[src/rtl/conv_ctrl_pkg.sv]
// Shared state type, default geometry and coordinate width for the conv frame sequencer.
// Latency: none; this file holds declarations only.
// Backpressure: none; this file holds declarations only.
package conv_ctrl_pkg;

    localparam int COORD_W      = 11;
    localparam int DEF_IMG_W    = 1280;
    localparam int DEF_IMG_H    = 960;
    localparam int DEF_BORDER   = 10;
    localparam int DEF_PIPE_LAT = 2;

    typedef enum logic [1:0] {
        IDLE,
        PRIME,
        ACTIVE,
        DONE
    } ctrlState_t;

endpackage

[src/rtl/conv_valid_dly.sv]
// DEPTH-stage 1-bit delay line that carries the window-valid flag alongside the filter datapath.
// Latency: DEPTH cycles from iD to oQ.
// Backpressure: none; it shifts every cycle, and reset flushes every stage at once.
module conv_valid_dly #(
    parameter int DEPTH = 2
) (
    input  logic iCLK,
    input  logic iRST,
    input  logic iD,
    output logic oQ
);

    logic [DEPTH-1:0] shiftQ;

    // Advance the flag one stage per clock; reset empties the whole line.
    always_ff @(posedge iCLK or negedge iRST) begin
        if (!iRST) begin
            shiftQ <= '0;
        end else begin
            shiftQ[0] <= iD;
            for (int i = 1; i < DEPTH; i++) begin
                shiftQ[i] <= shiftQ[i-1];
            end
        end
    end

    assign oQ = shiftQ[DEPTH-1];

endmodule

[src/rtl/conv_frame_ctrl.sv]
// Frame sequencer: pixel coordinates, line-buffer enable, border mask and per-frame direction latch.
// Latency: coordinates 1 cycle after acceptance; oWIN_VALID 1+PIPE_LAT cycles; oLB_EN combinational.
// Backpressure: none, the sensor stream cannot be stalled. CONV_CTRL_STATS_EN adds the oFRAME_CNT counter.
module conv_frame_ctrl
    import conv_ctrl_pkg::*;
#(
    parameter int IMG_W    = DEF_IMG_W,
    parameter int IMG_H    = DEF_IMG_H,
    parameter int BORDER   = DEF_BORDER,
    parameter int PIPE_LAT = DEF_PIPE_LAT
) (
    input  logic               iCLK,
    input  logic               iRST,
    input  logic               iFVAL,
    input  logic               iDVAL,
    input  logic               iSW,
    output logic [COORD_W-1:0] oX_Cont,
    output logic [COORD_W-1:0] oY_Cont,
    output logic               oLB_EN,
    output logic               oIsHorz,
    output logic               oWIN_VALID,
    output logic               oBUSY,
    output logic               oFRAME_DONE,
    output logic               oFRAME_ERR
`ifdef CONV_CTRL_STATS_EN
    ,
    output logic [15:0]        oFRAME_CNT
`endif
);

    ctrlState_t         state, nextState;
    logic               fvalPrev, fvalArmed, fvalRise, fvalFall;
    logic               running, accept, startFrame, shortEnd;
    logic               pixSeen, ovf, inBorder, inBorderQ;
    logic [COORD_W-1:0] pixX, pixY;

    // A rising edge only counts after iFVAL has been seen low since reset,
    // so a frame already in flight when reset releases is never picked up halfway.
    assign fvalRise = iFVAL & ~fvalPrev & fvalArmed;
    assign fvalFall = ~iFVAL & fvalPrev;
    assign running  = (state == PRIME) || (state == ACTIVE);
    assign oLB_EN   = iDVAL & running;
    // The pixel that coincides with the frame-end edge is dropped.
    assign accept   = oLB_EN & ~fvalFall;
    assign shortEnd = running & fvalFall &
                      ((state == PRIME) || (oY_Cont < COORD_W'(IMG_H - 1)));

    // Coordinate of the pixel being accepted now; the registers hold the previous one.
    always_comb begin
        pixX = oX_Cont;
        pixY = oY_Cont;
        ovf  = 1'b0;
        if (!pixSeen) begin
            pixX = '0;
            pixY = '0;
        end else if (oX_Cont == COORD_W'(IMG_W - 1)) begin
            if (oY_Cont == COORD_W'(IMG_H - 1)) begin
                ovf = 1'b1;
            end else begin
                pixX = '0;
                pixY = oY_Cont + 1'b1;
            end
        end else begin
            pixX = oX_Cont + 1'b1;
        end
    end

    assign inBorder = accept && !ovf && (state == ACTIVE) &&
                      (pixX >= COORD_W'(BORDER)) && (pixX < COORD_W'(IMG_W - BORDER)) &&
                      (pixY >= COORD_W'(BORDER)) && (pixY < COORD_W'(IMG_H - BORDER));

    // Next-state decode; a frame can start from IDLE or straight out of DONE.
    always_comb begin
        nextState  = state;
        startFrame = 1'b0;
        case (state)
            IDLE: begin
                if (fvalRise) begin
                    nextState  = PRIME;
                    startFrame = 1'b1;
                end
            end
            PRIME: begin
                if (fvalFall) begin
                    nextState = DONE;
                end else if (accept && !ovf && (pixX == COORD_W'(IMG_W - 1)) &&
                             (pixY == COORD_W'(1))) begin
                    nextState = ACTIVE;
                end
            end
            ACTIVE: begin
                if (fvalFall) begin
                    nextState = DONE;
                end
            end
            DONE: begin
                if (fvalRise) begin
                    nextState  = PRIME;
                    startFrame = 1'b1;
                end else begin
                    nextState = IDLE;
                end
            end
            default: nextState = IDLE;
        endcase
    end

    // State register.
    always_ff @(posedge iCLK or negedge iRST) begin
        if (!iRST) begin
            state <= IDLE;
        end else begin
            state <= nextState;
        end
    end

    // Edge detect, coordinate counters, direction latch, sticky error and registered status.
    always_ff @(posedge iCLK or negedge iRST) begin
        if (!iRST) begin
            fvalPrev    <= 1'b0;
            fvalArmed   <= 1'b0;
            pixSeen     <= 1'b0;
            oX_Cont     <= '0;
            oY_Cont     <= '0;
            oIsHorz     <= 1'b0;
            oFRAME_ERR  <= 1'b0;
            oBUSY       <= 1'b0;
            oFRAME_DONE <= 1'b0;
            inBorderQ   <= 1'b0;
        end else begin
            fvalPrev    <= iFVAL;
            oBUSY       <= (nextState == PRIME) || (nextState == ACTIVE);
            oFRAME_DONE <= (nextState == DONE);
            inBorderQ   <= inBorder;
            if (!iFVAL) begin
                fvalArmed <= 1'b1;
            end
            if (startFrame) begin
                pixSeen    <= 1'b0;
                oX_Cont    <= '0;
                oY_Cont    <= '0;
                oIsHorz    <= iSW;
                oFRAME_ERR <= 1'b0;
            end else begin
                if (accept) begin
                    pixSeen <= 1'b1;
                    oX_Cont <= pixX;
                    oY_Cont <= pixY;
                    if (ovf) begin
                        oFRAME_ERR <= 1'b1;
                    end
                end
                if (shortEnd) begin
                    oFRAME_ERR <= 1'b1;
                end
            end
        end
    end

    conv_valid_dly #(
        .DEPTH (PIPE_LAT)
    ) u_win_dly (
        .iCLK (iCLK),
        .iRST (iRST),
        .iD   (inBorderQ),
        .oQ   (oWIN_VALID)
    );

`ifdef CONV_CTRL_STATS_EN
    // Count frames that finished cleanly; wraps naturally at 16 bits.
    always_ff @(posedge iCLK or negedge iRST) begin
        if (!iRST) begin
            oFRAME_CNT <= '0;
        end else if (oFRAME_DONE && !oFRAME_ERR) begin
            oFRAME_CNT <= oFRAME_CNT + 1'b1;
        end
    end
`endif

endmodule

[config.mk]
export PLATFORM = ihp-sg13g2
export DESIGN_NAME = conv_frame_ctrl
export DESIGN_NICKNAME = d
export VERILOG_FILES = /design/src/rtl/conv_ctrl_pkg.sv /design/src/rtl/conv_valid_dly.sv /design/src/rtl/conv_frame_ctrl.sv
export SDC_FILE = /design/constraint.sdc
export NUM_CORES = 1
export LEC_CHECK = 0
export BUFFER_PORTS_ARGS = -buffer_cell sg13g2_buf_4
export CORE_AREA = 18 18 108 111
export CTS_BUF_LIST = sg13g2_buf_4
export DETAILED_ROUTE_END_ITERATION = 12
export DIE_AREA = 0 0 126 129
export PLACE_DENSITY = 0.75
export SLEW_MARGIN = 20
export SYNTH_ARGS = -nofsm -noshare
export SYNTH_HDL_FRONTEND = slang
export SYNTH_SLANG_ARGS = --single-unit
[constraint.sdc]
create_clock -name iCLK -period 3.45 [get_ports iCLK]
set_clock_uncertainty 0.2 [all_clocks]
set_input_delay 0.69 -clock iCLK [delete_from_list [all_inputs] [get_ports iCLK]]
set_output_delay 0.69 -clock iCLK [all_outputs]
set_load 0.05 [all_outputs]
==> Word-level counts from Yosys, hierarchy flattened <==
Index checks and enable logic that the tools add are counted.
{ "classes": {"addsub": 2, "n_lt_le_gt_ge": 5, "n_eq_ne": 10, "muxes": 27, "bitwise_logic": 10, "reduce_logical": 18} }
{ "op_table": {"columns": ["op", "count"], "rows": [
  ["$mux 11", 10],
  ["$add 11x1->11 const B", 2],
  ["$eq 11x11->1 const B", 2],
  ["$ge 11x4->1 const B", 2],
  ["$lt 11x10->1 const B", 2],
  ["$mux 1", 12],
  ["$eq 11x1->1 const B", 1],
  ["$eq 11x10->1 const B", 1],
  ["$lt 11x11->1 const B", 1],
  ["$eq 2x2->1 const B", 4],
  ["$logic_and 1x1->1", 8],
  ["$mux 2", 4],
  ["$pmux 2 s4", 1],
  ["$and 1x1->1", 7],
  ["$reduce_bool 3->1", 2],
  ["$eq 2x1->1 const B", 2],
  ["$logic_or 1x1->1", 3],
  ["$not 1->1", 3],
  ["$logic_not 2->1", 1],
  ["$reduce_and 2->1", 1],
  ["$reduce_bool 2->1", 1],
  ["$reduce_or 2->1", 1],
  ["$logic_not 1->1", 1]
]} }
{ "totals": {"regBits": 34, "input_bits": 5, "word_cells": 84} }

==> Depth between registers and ports, before layout <==
Gate-level depths: netlist (run 1).
{ "depth": {"word_depth": 13, "mapped_depth": 9, "depth_no_buf": 7} }

==> By module <==
Synthesis (run 1) repeated with hierarchy kept, for this count alone.
{ "unflattened": {"cells_unflattened": 256, "area_unflattened_um2": 3800.9} }
{ "modules_own_cells": {"columns": ["mod", "n_inst", "cells_each", "area_per_inst_um2", "seq_area_each_um2"], "rows": [
  ["conv_frame_ctrl", 1, 254, 3702.9, 1567.6],
  ["conv_valid_dly", 1, 2, 98.0, 98.0]
]} }

==> Least setup slack after synthesis (run 1) <==
No wires, ideal clock.
{ "synth_timing": {"kind": "register to register", "from": "register oX_Cont[5]", "to": "register inBorderQ", "arrival_ns": 1.836, "t_required_ns": 3.117, "path_slack_ns": 1.282, "stages_incl_launch_ff": 8, "path_buffers": 0, "period_less_slack_ns": 2.168, "cell_sequence": "dfrbpq_1 nand4_1 nor4_2 nand4_1 nor2_2 xor2_1 and4_1 a221oi_1"} }
{ "synth_via": {"elab_chain_cells": 10, "elab_cells_between_ends": 20, "classes_between": "add/sub: 1; order compare: 4; eq/ne: 1; mux: 7; reduce/logical: 7"} }
{ "synth_lines": {"columns": ["item", "line", "rtl"], "rows": [
  ["start, declared", "conv_frame_ctrl.sv:17", "output logic [COORD_W-1:0] oX_Cont,"],
  ["start signal, assigned", "conv_frame_ctrl.sv:147", "oX_Cont <= pixX;"],
  ["parallel branches: the longest is 9 deep, another holds $add 11x1->11", null, null],
  ["$logic_and 1x1->1 *", "conv_frame_ctrl.sv:70", "(pixY >= COORD_W'(BORDER)) && (pixY < COORD_W'(IMG_H - BORDER));"],
  ["net inBorder", "conv_frame_ctrl.sv:34", "logic pixSeen, ovf, inBorder, inBorderQ;"],
  ["end signal, assigned", "conv_frame_ctrl.sv:134", "inBorderQ <= inBorder;"],
  ["end, declared", "conv_frame_ctrl.sv:34", null]
]} }
Mark *: on every way through the listed nets, which the timed path passes.
A chain may end at the register's enable or synchronous reset.

==> Worst setup path after layout (run 1) <==
{ "layout_timing": {"from": "register oX_Cont[6]", "to": "register inBorderQ"} }
Same word-level chain as after synthesis.

==> results of run 1 <==
[routing by layer]
| metal | vias to the layer above | global-route usage |
|---|---|---|
| Metal1 | 1117 | - |
| Metal2 | 1007 | 0.193 |
| Metal3 | 77 | 0.105 |
| Metal4 | 0 | 0.00152 |
| Metal5 | - | 0 |
[power breakdown]
group	internal (mW)	total (mW)	switching, mW
clock network	0.101	0.197	0.0965
logic	0.108	0.317	0.209
registers	0.597	0.620	0.0236
[synthesized netlist by cell type]
cell type | n | share of area
xnor2_1 | 1 | 0.0037
and4_1 | 4 | 0.015
a221oi_1 | 5 | 0.019
nor2_1 | 20 | 0.037
or4_1 | 1 | 0.0037
o21ai_1 | 44 | 0.10
nand4_1 | 10 | 0.028
dfrbpq_1 | 34 | 0.43
or2_2 | 1 | 0.0028
mux2_1 | 2 | 0.0093
nand3b_1 | 1 | 0.0033
nor2b_1 | 4 | 0.0093
a21oi_1 | 23 | 0.054
and3_1 | 4 | 0.013
inv_1 | 14 | 0.020
buf_1 | 13 | 0.024
nor3_1 | 5 | 0.012
nor4_1 | 1 | 0.0028
or4_2 | 1 | 0.0042
a22oi_1 | 8 | 0.022
nand2_1 | 20 | 0.037
and2_1 | 11 | 0.026
nand2b_1 | 9 | 0.021
or2_1 | 3 | 0.0070
xor2_1 | 3 | 0.011
nor4_2 | 1 | 0.0056
nand3_1 | 22 | 0.051
a21o_1 | 4 | 0.013
buf_2 | 1 | 0.0023
nor2_2 | 1 | 0.0028
or3_1 | 2 | 0.0065
buf_4 | 1 | 0.0037
[sequential cells by signal, indices dropped and copies added, names as in the netlist]
signal            count
fvalArmed             1
fvalPrev              1
inBorderQ             1
oBUSY                 1
oFRAME_DONE           1
oFRAME_ERR            1
oIsHorz               1
oX_Cont              11
oY_Cont              11
pixSeen               1
state                 2
u_win_dly.shiftQ      2
[how the worst min path moves through the flow]
stage                                      to  depth (start not counted)                 from
after floorplan           u_win_dly.shiftQ[0]                          0            inBorderQ
after global placement    u_win_dly.shiftQ[1]                          0  u_win_dly.shiftQ[0]
after detailed placement  u_win_dly.shiftQ[1]                          0  u_win_dly.shiftQ[0]
after CTS                 u_win_dly.shiftQ[0]                          0            inBorderQ
after global routing      u_win_dly.shiftQ[0]                          0            inBorderQ
final                     u_win_dly.shiftQ[0]                          0            inBorderQ
[kinds of logic after synthesis]
family                    Yosys count  share of synthesized area
and+or+nand+nor                   121                      0.288
buffers and inverters              29                     0.0499
DFF                                34                      0.428
AOI/OAI and AO/OA                  84                      0.210
muxes                               2                    0.00932
xor gates and xnor gates            4                     0.0149
[worst reg2reg max path, stage by stage, from the launching register on]
cell	delay, ns
dfrbpq_1	0.26
nand4_1	0.31
nor4_2	0.24
nand4_1	0.36
nor2_2	0.24
xor2_1	0.15
and4_1	0.17
a221oi_1	0.07
[per-stage QoR]
stage | total power [mW] | utilization | instance area [um^2] | hold slack [ns]
floorplan | 0.841 | - | 3890 | -0.0164
global placement | 0.942 | 0.541 | 4410 | -0.0153
detailed placement | 0.946 | 0.541 | 4410 | -0.0155
CTS | 1.14 | 0.563 | 4590 | 0.0177
global route | 1.19 | 0.563 | 4590 | 0.0219
finish | 1.13 | 0.563 | 4590 | 0.0143
[layout make-up]
type	instances	area, um^2
fill	470	3560
inverter	14	76.2
clock inverter	6	32.7
sequential	34	1670
clock buffer	9	131
timing repair buffer	56	648
multi-input combinational	211	2030
[timing repair]
action / in CTS / in global routing
hold buffers: 1 / 0
setup endpoints to repair: 0 / 0
endpoints found under the hold margin: 1 / 0
resized for setup: 0 / 0
[cell usage in the layout (no fill, tap or decap)]
cell type	Yosys	routed
xnor2_1	1	1
nand3b_1	1	1
inv_1	14	20
nor2_1	20	20
nand2b_1	9	9
nand4_1	10	10
nor4_1	1	1
nand3_1	22	22
nor3_1	5	5
buf_1	13	23
nor2_2	1	1
or4_2	1	1
or4_1	1	1
a221oi_1	5	5
and3_1	4	4
buf_4	1	41
a21oi_1	23	23
mux2_1	2	2
a22oi_1	8	8
xor2_1	3	3
or2_1	3	3
nand2_1	20	20
dlygate4sd3_1	0	1
nor2b_1	4	4
or3_1	2	2
or2_2	1	1
o21ai_1	44	44
and4_1	4	4
nor4_2	1	1
and2_1	11	11
a21o_1	4	4
dfrbpq_1	34	34
==> flow_summary_export.csv, run 1 <==
group,metric,value,unit
clock_network,htreeDepth,3,
power,cellPowerDensity,247,nW/um^2
sta,fin_ws,1.33,ns
place,io_buffers,32,
critical_path,worstSetupStartpoint,"oX_Cont[6]",
die,taps,0,
routing,wl_per_cell,23.8,um
synth,syn-cell-area,3890,um^2
clock_network,clock_path_buffers,2,
synth,synthCells,274,
clock_network,numCtsBuffers,9,
routing,vias,2201,
clock_network,clkSinkCount,34,
synth,ys_seq_elements,34,
sta,tns,0,ns
critical_path,crit_cells,7,
sta,period_share,0.614,
global_route,grt_pass1_vias,2103,
routing,drt-initial-drc-count,195,
die,fp.dieH,129,um
sta,setup_violations,0,
synth,seq_area_frac_synth,0.428,
global_route,overflow,0,
die,core,8140,um^2
critical_path,cp-start-kind,"flip-flop",
sta,finalCriticalPeriod,2.12,ns
power,leakagePower,244,nW
routing,wl_metal4,371,um
sta,slew_headroom,0.852,
synth,ys_warn_count,1,
critical_path,cp.arrival,2.01,ns
die,start_util,0.478,
global_route,grt_max_degree,9,
critical_path,reg2regPathDepth,7,
critical_path,rrSetupSlack,1.33,ns
critical_path,endpoint,"inBorderQ",
routing,wirelength,7850,um
routing,highest_layer,"Metal4",
critical_path,required,3.34,ns
clock_network,cts_tree,"done",
routing,drc,0,
global_route,gr-usage-all-layers,0.0718,
routing,wl_metal3,3530,um
critical_path,critPathKind,"reg2reg",
global_route,antenna_found_initial,0,
routing,firstDrtPassIters,4,
finish,fin_cells,330,
finish,drive_gt1_frac,0.136,
sta,hold_viol,0,
status,status,"complete, no violations",
critical_path,worstSetupEndpointType,"flip-flop",
sta,rsz0062_at_grt,"false",
sta,tightest_slew,0.372,ns
critical_path,r2r-end,"inBorderQ",
critical_path,max_stage_delay,0.36,ns
clock_network,postCtsSetupBuffers,0,
clock_network,clk_latency,0.23,ns
critical_path,crit_path_cell_trace,"nand4_1, nor4_2, nand4_1, nor2_2, xor2_1, and4_1, a221oi_1",
die,rows,24,
hold_path,hp-class,"reg2reg",
critical_path,cp_common_cell,"nand4_1",
finish,num_antenna_cells,0,
synth,avgSynthCellArea,14.2,um^2
die,pin_count,33,
synth,synthesis.nets,279,
synth,ys_types,32,
finish,syn2layout_area_growth,17.8,%
global_route,grt_pass1_wl,12900,um
place,pre_cts_slack,1.31,ns
sta,timing.fmax,0.472,GHz
run,drv_cap,0,
critical_path,reg2reg_from,"oX_Cont[6]",
critical_path,critPathSlowestCell,"nand4_1",
clock_network,root_buffer,"buf_4",
power,vdd_drop_max,0.00193,V
sta,slew_viol_final,0,
place,place_inst,314,
place,gp_congestion,0.480,
place,hpwl,6030,um
sta,drv_fanout,0,
routing,ant_nets,0,
clock_network,clkSlewWorstSetupHoldPaths,0.04,ns
critical_path,critPathBufInv,0,
critical_path,path_delay_family,"simple AND/OR/NAND/NOR gates",
die,dieArea,16300,um^2
routing,viasPerCell,6.67,
die,die_w,126,um
critical_path,crit_path_max_fanout,8,
routing,metal2Wirelength,3950,um
finish,nets,331,
Note: power is estimated with default switching activity, not from simulation.
==> run 2: changes to the inputs <==
==> constraint.sdc (replaced) <==
create_clock -name iCLK -period 2 [get_ports iCLK]
set_clock_uncertainty 0.2 [all_clocks]
set_input_delay 0.4 -clock iCLK [delete_from_list [all_inputs] [get_ports iCLK]]
set_output_delay 0.4 -clock iCLK [all_outputs]
set_load 0.05 [all_outputs]
==> flow_summary_export.csv, run 2 (synthesis results as in run 1) <==
group,metric,value,unit
status,status,"complete, no violations",
die,dieArea,16300,um^2
hold_path,min_path_cells,0,
routing,drt-initial-drc-count,147,
global_route,overflow,0,
die,core,8140,um^2
sta,period_share,0.884,
finish,layout_common_cells,"o21ai_1, buf_4, buf_1",
power,p_total,2.00,mW
routing,ant_nets,0,
sta,finalCriticalPeriod,1.77,ns
sta,rsz0062_at_grt,"false",
critical_path,critPathKind,"reg2reg",
die,start_util,0.478,
routing,wl_per_cell,23.3,um
global_route,antenna_found_initial,0,
finish,fin_cells,344,
clock_network,ctsHoldBuffers,1,
critical_path,reg2reg_from,"oX_Cont[9]",
hold_path,min_to,"u_win_dly.shiftQ[0]",
place,place_inst,327,
sta,slew_viol_final,0,
sta,timing.fmax,0.566,GHz
clock_network,numCtsBuffers,9,
place,gp_congestion,0.490,
global_route,gr-usage-all-layers,0.0743,
critical_path,worstSetupEndpointType,"flip-flop",
power,vdd_drop_max,0.00387,V
power,leakagePower,235,nW
finish,syn2layout_area_growth,21.8,%
sta,drv_fanout,0,
hold_path,hp-class,"reg2reg",
routing,vias,2176,
finish,mostFrequentLayoutCell,"o21ai_1",
die,die_w,126,um
routing,firstDrtPassIters,4,
routing,viasPerCell,6.33,
routing,drc,0,
clock_network,root_buffer,"buf_4",
sta,setup_violations,0,
die,pin_count,33,
clock_network,clk_latency,0.23,ns
clock_network,clock_path_buffers,2,
routing,wirelength,8030,um
global_route,grt_max_degree,9,
sta,tightest_slew,0.308,ns
place,hpwl,6210,um
place,io_buffers,32,
finish,nets,344,
clock_network,htreeDepth,3,
critical_path,required,1.90,ns
sta,tns,0,ns
critical_path,cp-start-kind,"flip-flop",
clock_network,ctsResizeCount,0,
global_route,grt_pass1_wl,13400,um
sta,hold_viol,0,
die,taps,0,
die,fp.dieH,129,um
hold_path,min_from,"inBorderQ",
finish,num_antenna_cells,0,
clock_network,clkSinkCount,34,
clock_network,cts_tree,"done",
sta,slew_headroom,0.877,
critical_path,r2r-end,"inBorderQ",
critical_path,reg2regPathDepth,7,
critical_path,rrSetupSlack,0.23,ns
run,drv_cap,0,
power,cellPowerDensity,421,nW/um^2
finish,drive_gt1_frac,0.166,
finish,utilization,0.582,
clock_network,postCtsSetupBuffers,0,
clock_network,clkSlewWorstSetupHoldPaths,0.04,ns
critical_path,cp.arrival,1.66,ns
finish,largestRegisters,"oX_Cont: 11 flops, oY_Cont: 11 flops",
die,rows,24,
critical_path,crit_path_max_fanout,8,
global_route,grt_pass1_vias,2238,
## run 2: cell types whose count changed in the layout (fill, tap and decap cells not counted)
cell	change
buf_1	+10
dfrbpq_1	-9
dfrbpq_2	+9
buf_8	+2
buf_4	+1
inv_1	+1
## run 2: critical path, stage by stage, from the launching register on
cell,delay (ns)
dfrbpq_1,0.24
nand2b_1,0.18
nor4_2,0.20
nand4_1,0.28
nor2_2,0.15
xor2_1,0.14
and4_1,0.18
a221oi_1,0.07
## run 2: per-layer routing
metal / wire length, um / global-route usage
Metal5: 0 / 0
Metal2: 4030 / 0.191
Metal3: 3580 / 0.111
Metal4: 418 / 0.00730
## run 2: worst max path at each step
stage | from | to | cells after the start
after floorplan | oX_Cont[5] | inBorderQ | 7
after global placement | iFVAL | state[0] | 8
after detailed placement | iFVAL | state[0] | 8
after CTS | oX_Cont[9] | inBorderQ | 7
after global routing | oX_Cont[9] | oY_Cont[8] | 8
final | oX_Cont[9] | inBorderQ | 7
## run 2: power by group
part / total, mW / switching, mW / internal, mW
combinational: 0.576 / 0.363 / 0.214
sequential: 1.07 / 0.0384 / 1.03
clock: 0.350 / 0.175 / 0.175
total: 2.00 / 0.576 / 1.42
## run 2: stage by stage
stage / hold WS (ns) / instance area [um^2] / setup slack (ns)
2_1_floorplan: -0.0164 / 3910 / 0.00259
3_3_place_gp: -0.0131 / 4560 / 0.205
3_5_place_dp: -0.0114 / 4560 / 0.210
4_1_cts: 0.0102 / 4740 / 0.232
5_1_grt: 0.0152 / 4740 / 0.0423
6_report: 0.00662 / 4740 / 0.232
## run 2: layout make-up
type | instances | area [um^2]
inverters | 14 | 76.2
repair buffers | 69 | 782
flip-flops and latches | 34 | 1680
multi-input cells | 211 | 2030
clock buffers | 9 | 131
fillers | 482 | 3400
clock inverters | 7 | 38.1
==> run 3: changes to the inputs <==
--- a/config.mk
+++ b/config.mk
@@ -5,12 +5,12 @@
 export SDC_FILE = /design/constraint.sdc
 export NUM_CORES = 1
 export LEC_CHECK = 0
-export BUFFER_PORTS_ARGS = -buffer_cell sg13g2_buf_4
 export CORE_AREA = 18 18 108 111
 export CTS_BUF_LIST = sg13g2_buf_4
 export DETAILED_ROUTE_END_ITERATION = 12
 export DIE_AREA = 0 0 126 129
-export PLACE_DENSITY = 0.75
+export DONT_BUFFER_PORTS = 1
+export PLACE_DENSITY = 0.7
 export SLEW_MARGIN = 20
 export SYNTH_ARGS = -nofsm -noshare
 export SYNTH_HDL_FRONTEND = slang
==> flow_summary_export.csv, run 3 (synthesis results as in run 1) <==
group,metric,value,unit
sta,finalCriticalPeriod,1.79,ns
routing,metal2Wirelength,4250,um
clock_network,cts_tree,"done",
clock_network,clkSlewWorstSetupHoldPaths,0.04,ns
place,hpwl,6020,um
sta,tns,0,ns
die,taps,0,
hold_path,hp-class,"in2reg",
finish,layout_common_cells,"o21ai_1, buf_1, dfrbpq_1",
sta,period_share,0.897,
power,clkPwrFrac,0.182,
routing,wl_per_cell,24.8,um
finish,drive_gt1_frac,0.0781,
die,rows,24,
die,die_w,126,um
die,pin_count,33,
power,power_switching_share,0.291,
global_route,gr-usage-all-layers,0.0729,
global_route,metal2_usage,0.196,
clock_network,postCtsSetupBuffers,0,
global_route,grt.busiest_layer,"Metal2",
place,gp_congestion,0.491,
sta,hold_slack,0.0499,ns
finish,largestRegisters,"oX_Cont: 11 flops, oY_Cont: 11 flops",
finish,n_fill_cell,497,
sta,slew_headroom,0.861,
routing,wl_metal4,222,um
sta,rsz0062_at_grt,"false",
critical_path,cp.arrival,1.69,ns
routing,drc,0,
sta,setup_violations,0,
power,power_frac_seq,0.597,
global_route,overflow,0,
critical_path,cp-start-kind,"flip-flop",
power,internal-power,1.34,mW
clock_network,numCtsBuffers,9,
place,place_inst,301,
clock_network,htreeDepth,3,
finish,multi_input_area,2030,um^2
status,status,"complete, no violations",
global_route,metal4_usage,0,
critical_path,rrSetupSlack,0.21,ns
clock_network,clkSinkCount,34,
place,place_area,4100,um^2
sta,timing.fmax,0.558,GHz
finish,mostFrequentLayoutCell,"o21ai_1",
run,drv_cap,0,
routing,viasPerCell,6.61,
global_route,grt_pass1_vias,2063,
routing,ant_nets,0,
global_route,grt_pass1_wl,12900,um
routing,wirelength,7930,um
power,combPwrFrac,0.221,
critical_path,critPathKind,"reg2reg",
clock_network,clock_path_buffers,2,
die,dieArea,16300,um^2
sta,tightest_slew,0.348,ns
global_route,antenna_found_initial,0,
clock_network,clk_latency,0.23,ns
critical_path,reg2regPathDepth,7,
finish,syn2layout_area_growth,11.0,%
place,io_buffers,0,
critical_path,worstSetupEndpointType,"flip-flop",
global_route,grtUsagemetal3,0.108,
power,cellPowerDensity,439,nW/um^2
power,leakagePower,251,nW
routing,firstDrtPassIters,5,
routing,vias,2115,
power,p_switching,551,uW
finish,nets,320,
routing,wl_metal3,3460,um
sta,fin_ws,0.206,ns
routing,drt-initial-drc-count,114,
critical_path,crit_path_max_fanout,8,
power,vdd_drop_max,0.00289,V
global_route,grt_max_degree,35,
sta,drv_fanout,0,
finish,fin_cells,320,
place,pre_cts_slack,0.226,ns
die,core,8140,um^2
sta,slew_viol_final,0,
die,fp.dieH,129,um
clock_network,root_buffer,"buf_4",
critical_path,required,1.90,ns
sta,hold_viol,0,
finish,final-seq-area,1680,um^2
finish,num_antenna_cells,0,
finish,final_area,4320,um^2
die,start_util,0.478,
hold_path,min_path_cells,1,
[run 3: metal layers]
layer   share of wire  vias up
Metal1              -     1099
Metal2           0.54      971
Metal3           0.44       45
Metal4          0.028        0
Metal5              0        -
[run 3: area by class of cell]
type / instances / share of cell area
clock inverter: 7 / 0.00882
inverter: 14 / 0.0176
clock buffer: 9 / 0.0302
sequential: 34 / 0.389
multi-input combinational: 211 / 0.471
timing repair buffer: 45 / 0.0832
[run 3: what timing repair did]
item                                   4_1_cts  5_1_grt
hold buffers                                 3        0
endpoints found under the hold margin        3        0
resized for setup                            0        0
[run 3: metrics by stage]
| stage | power [mW] | utilization |
|---|---|---|
| final | 1.90 | 0.531 |
| after floorplan | 1.45 | - |
| after CTS | 1.91 | 0.531 |
| after global placement | 1.55 | 0.504 |
| after global routing | 2.00 | 0.531 |
| after detailed placement | 1.56 | 0.504 |
[run 3: worst paths after layout]
| kind | from | to |
|---|---|---|
| hold / removal | iFVAL | fvalArmed |
| max in group asynchronous | iRST | oY_Cont[10] |
| hold reg to reg | fvalArmed | fvalArmed |
| setup reg to reg | oX_Cont[9] | inBorderQ |
| min in group asynchronous | iRST | oX_Cont[1] |
| setup / recovery | oX_Cont[9] | inBorderQ |
[run 3: worst max-delay path: stages, from the launching register on]
cell      delay [ns]
dfrbpq_1        0.23
nand2b_1        0.19
nor4_2          0.19
nand4_1         0.27
nor2_2          0.20
xor2_1          0.14
and4_1          0.18
a221oi_1        0.07
[run 3: power groups by stage]
| stage | Combinational (mW) | Sequential, mW | Clock, mW |
|---|---|---|---|
| finish | 0.419 | 1.13 | 0.344 |
| global route | 0.473 | 1.14 | 0.386 |
| CTS | 0.423 | 1.13 | 0.353 |
| detailed placement | 0.420 | 1.14 | 0 |
| global placement | 0.414 | 1.14 | 0 |
| floorplan | 0.291 | 1.16 | 0 |
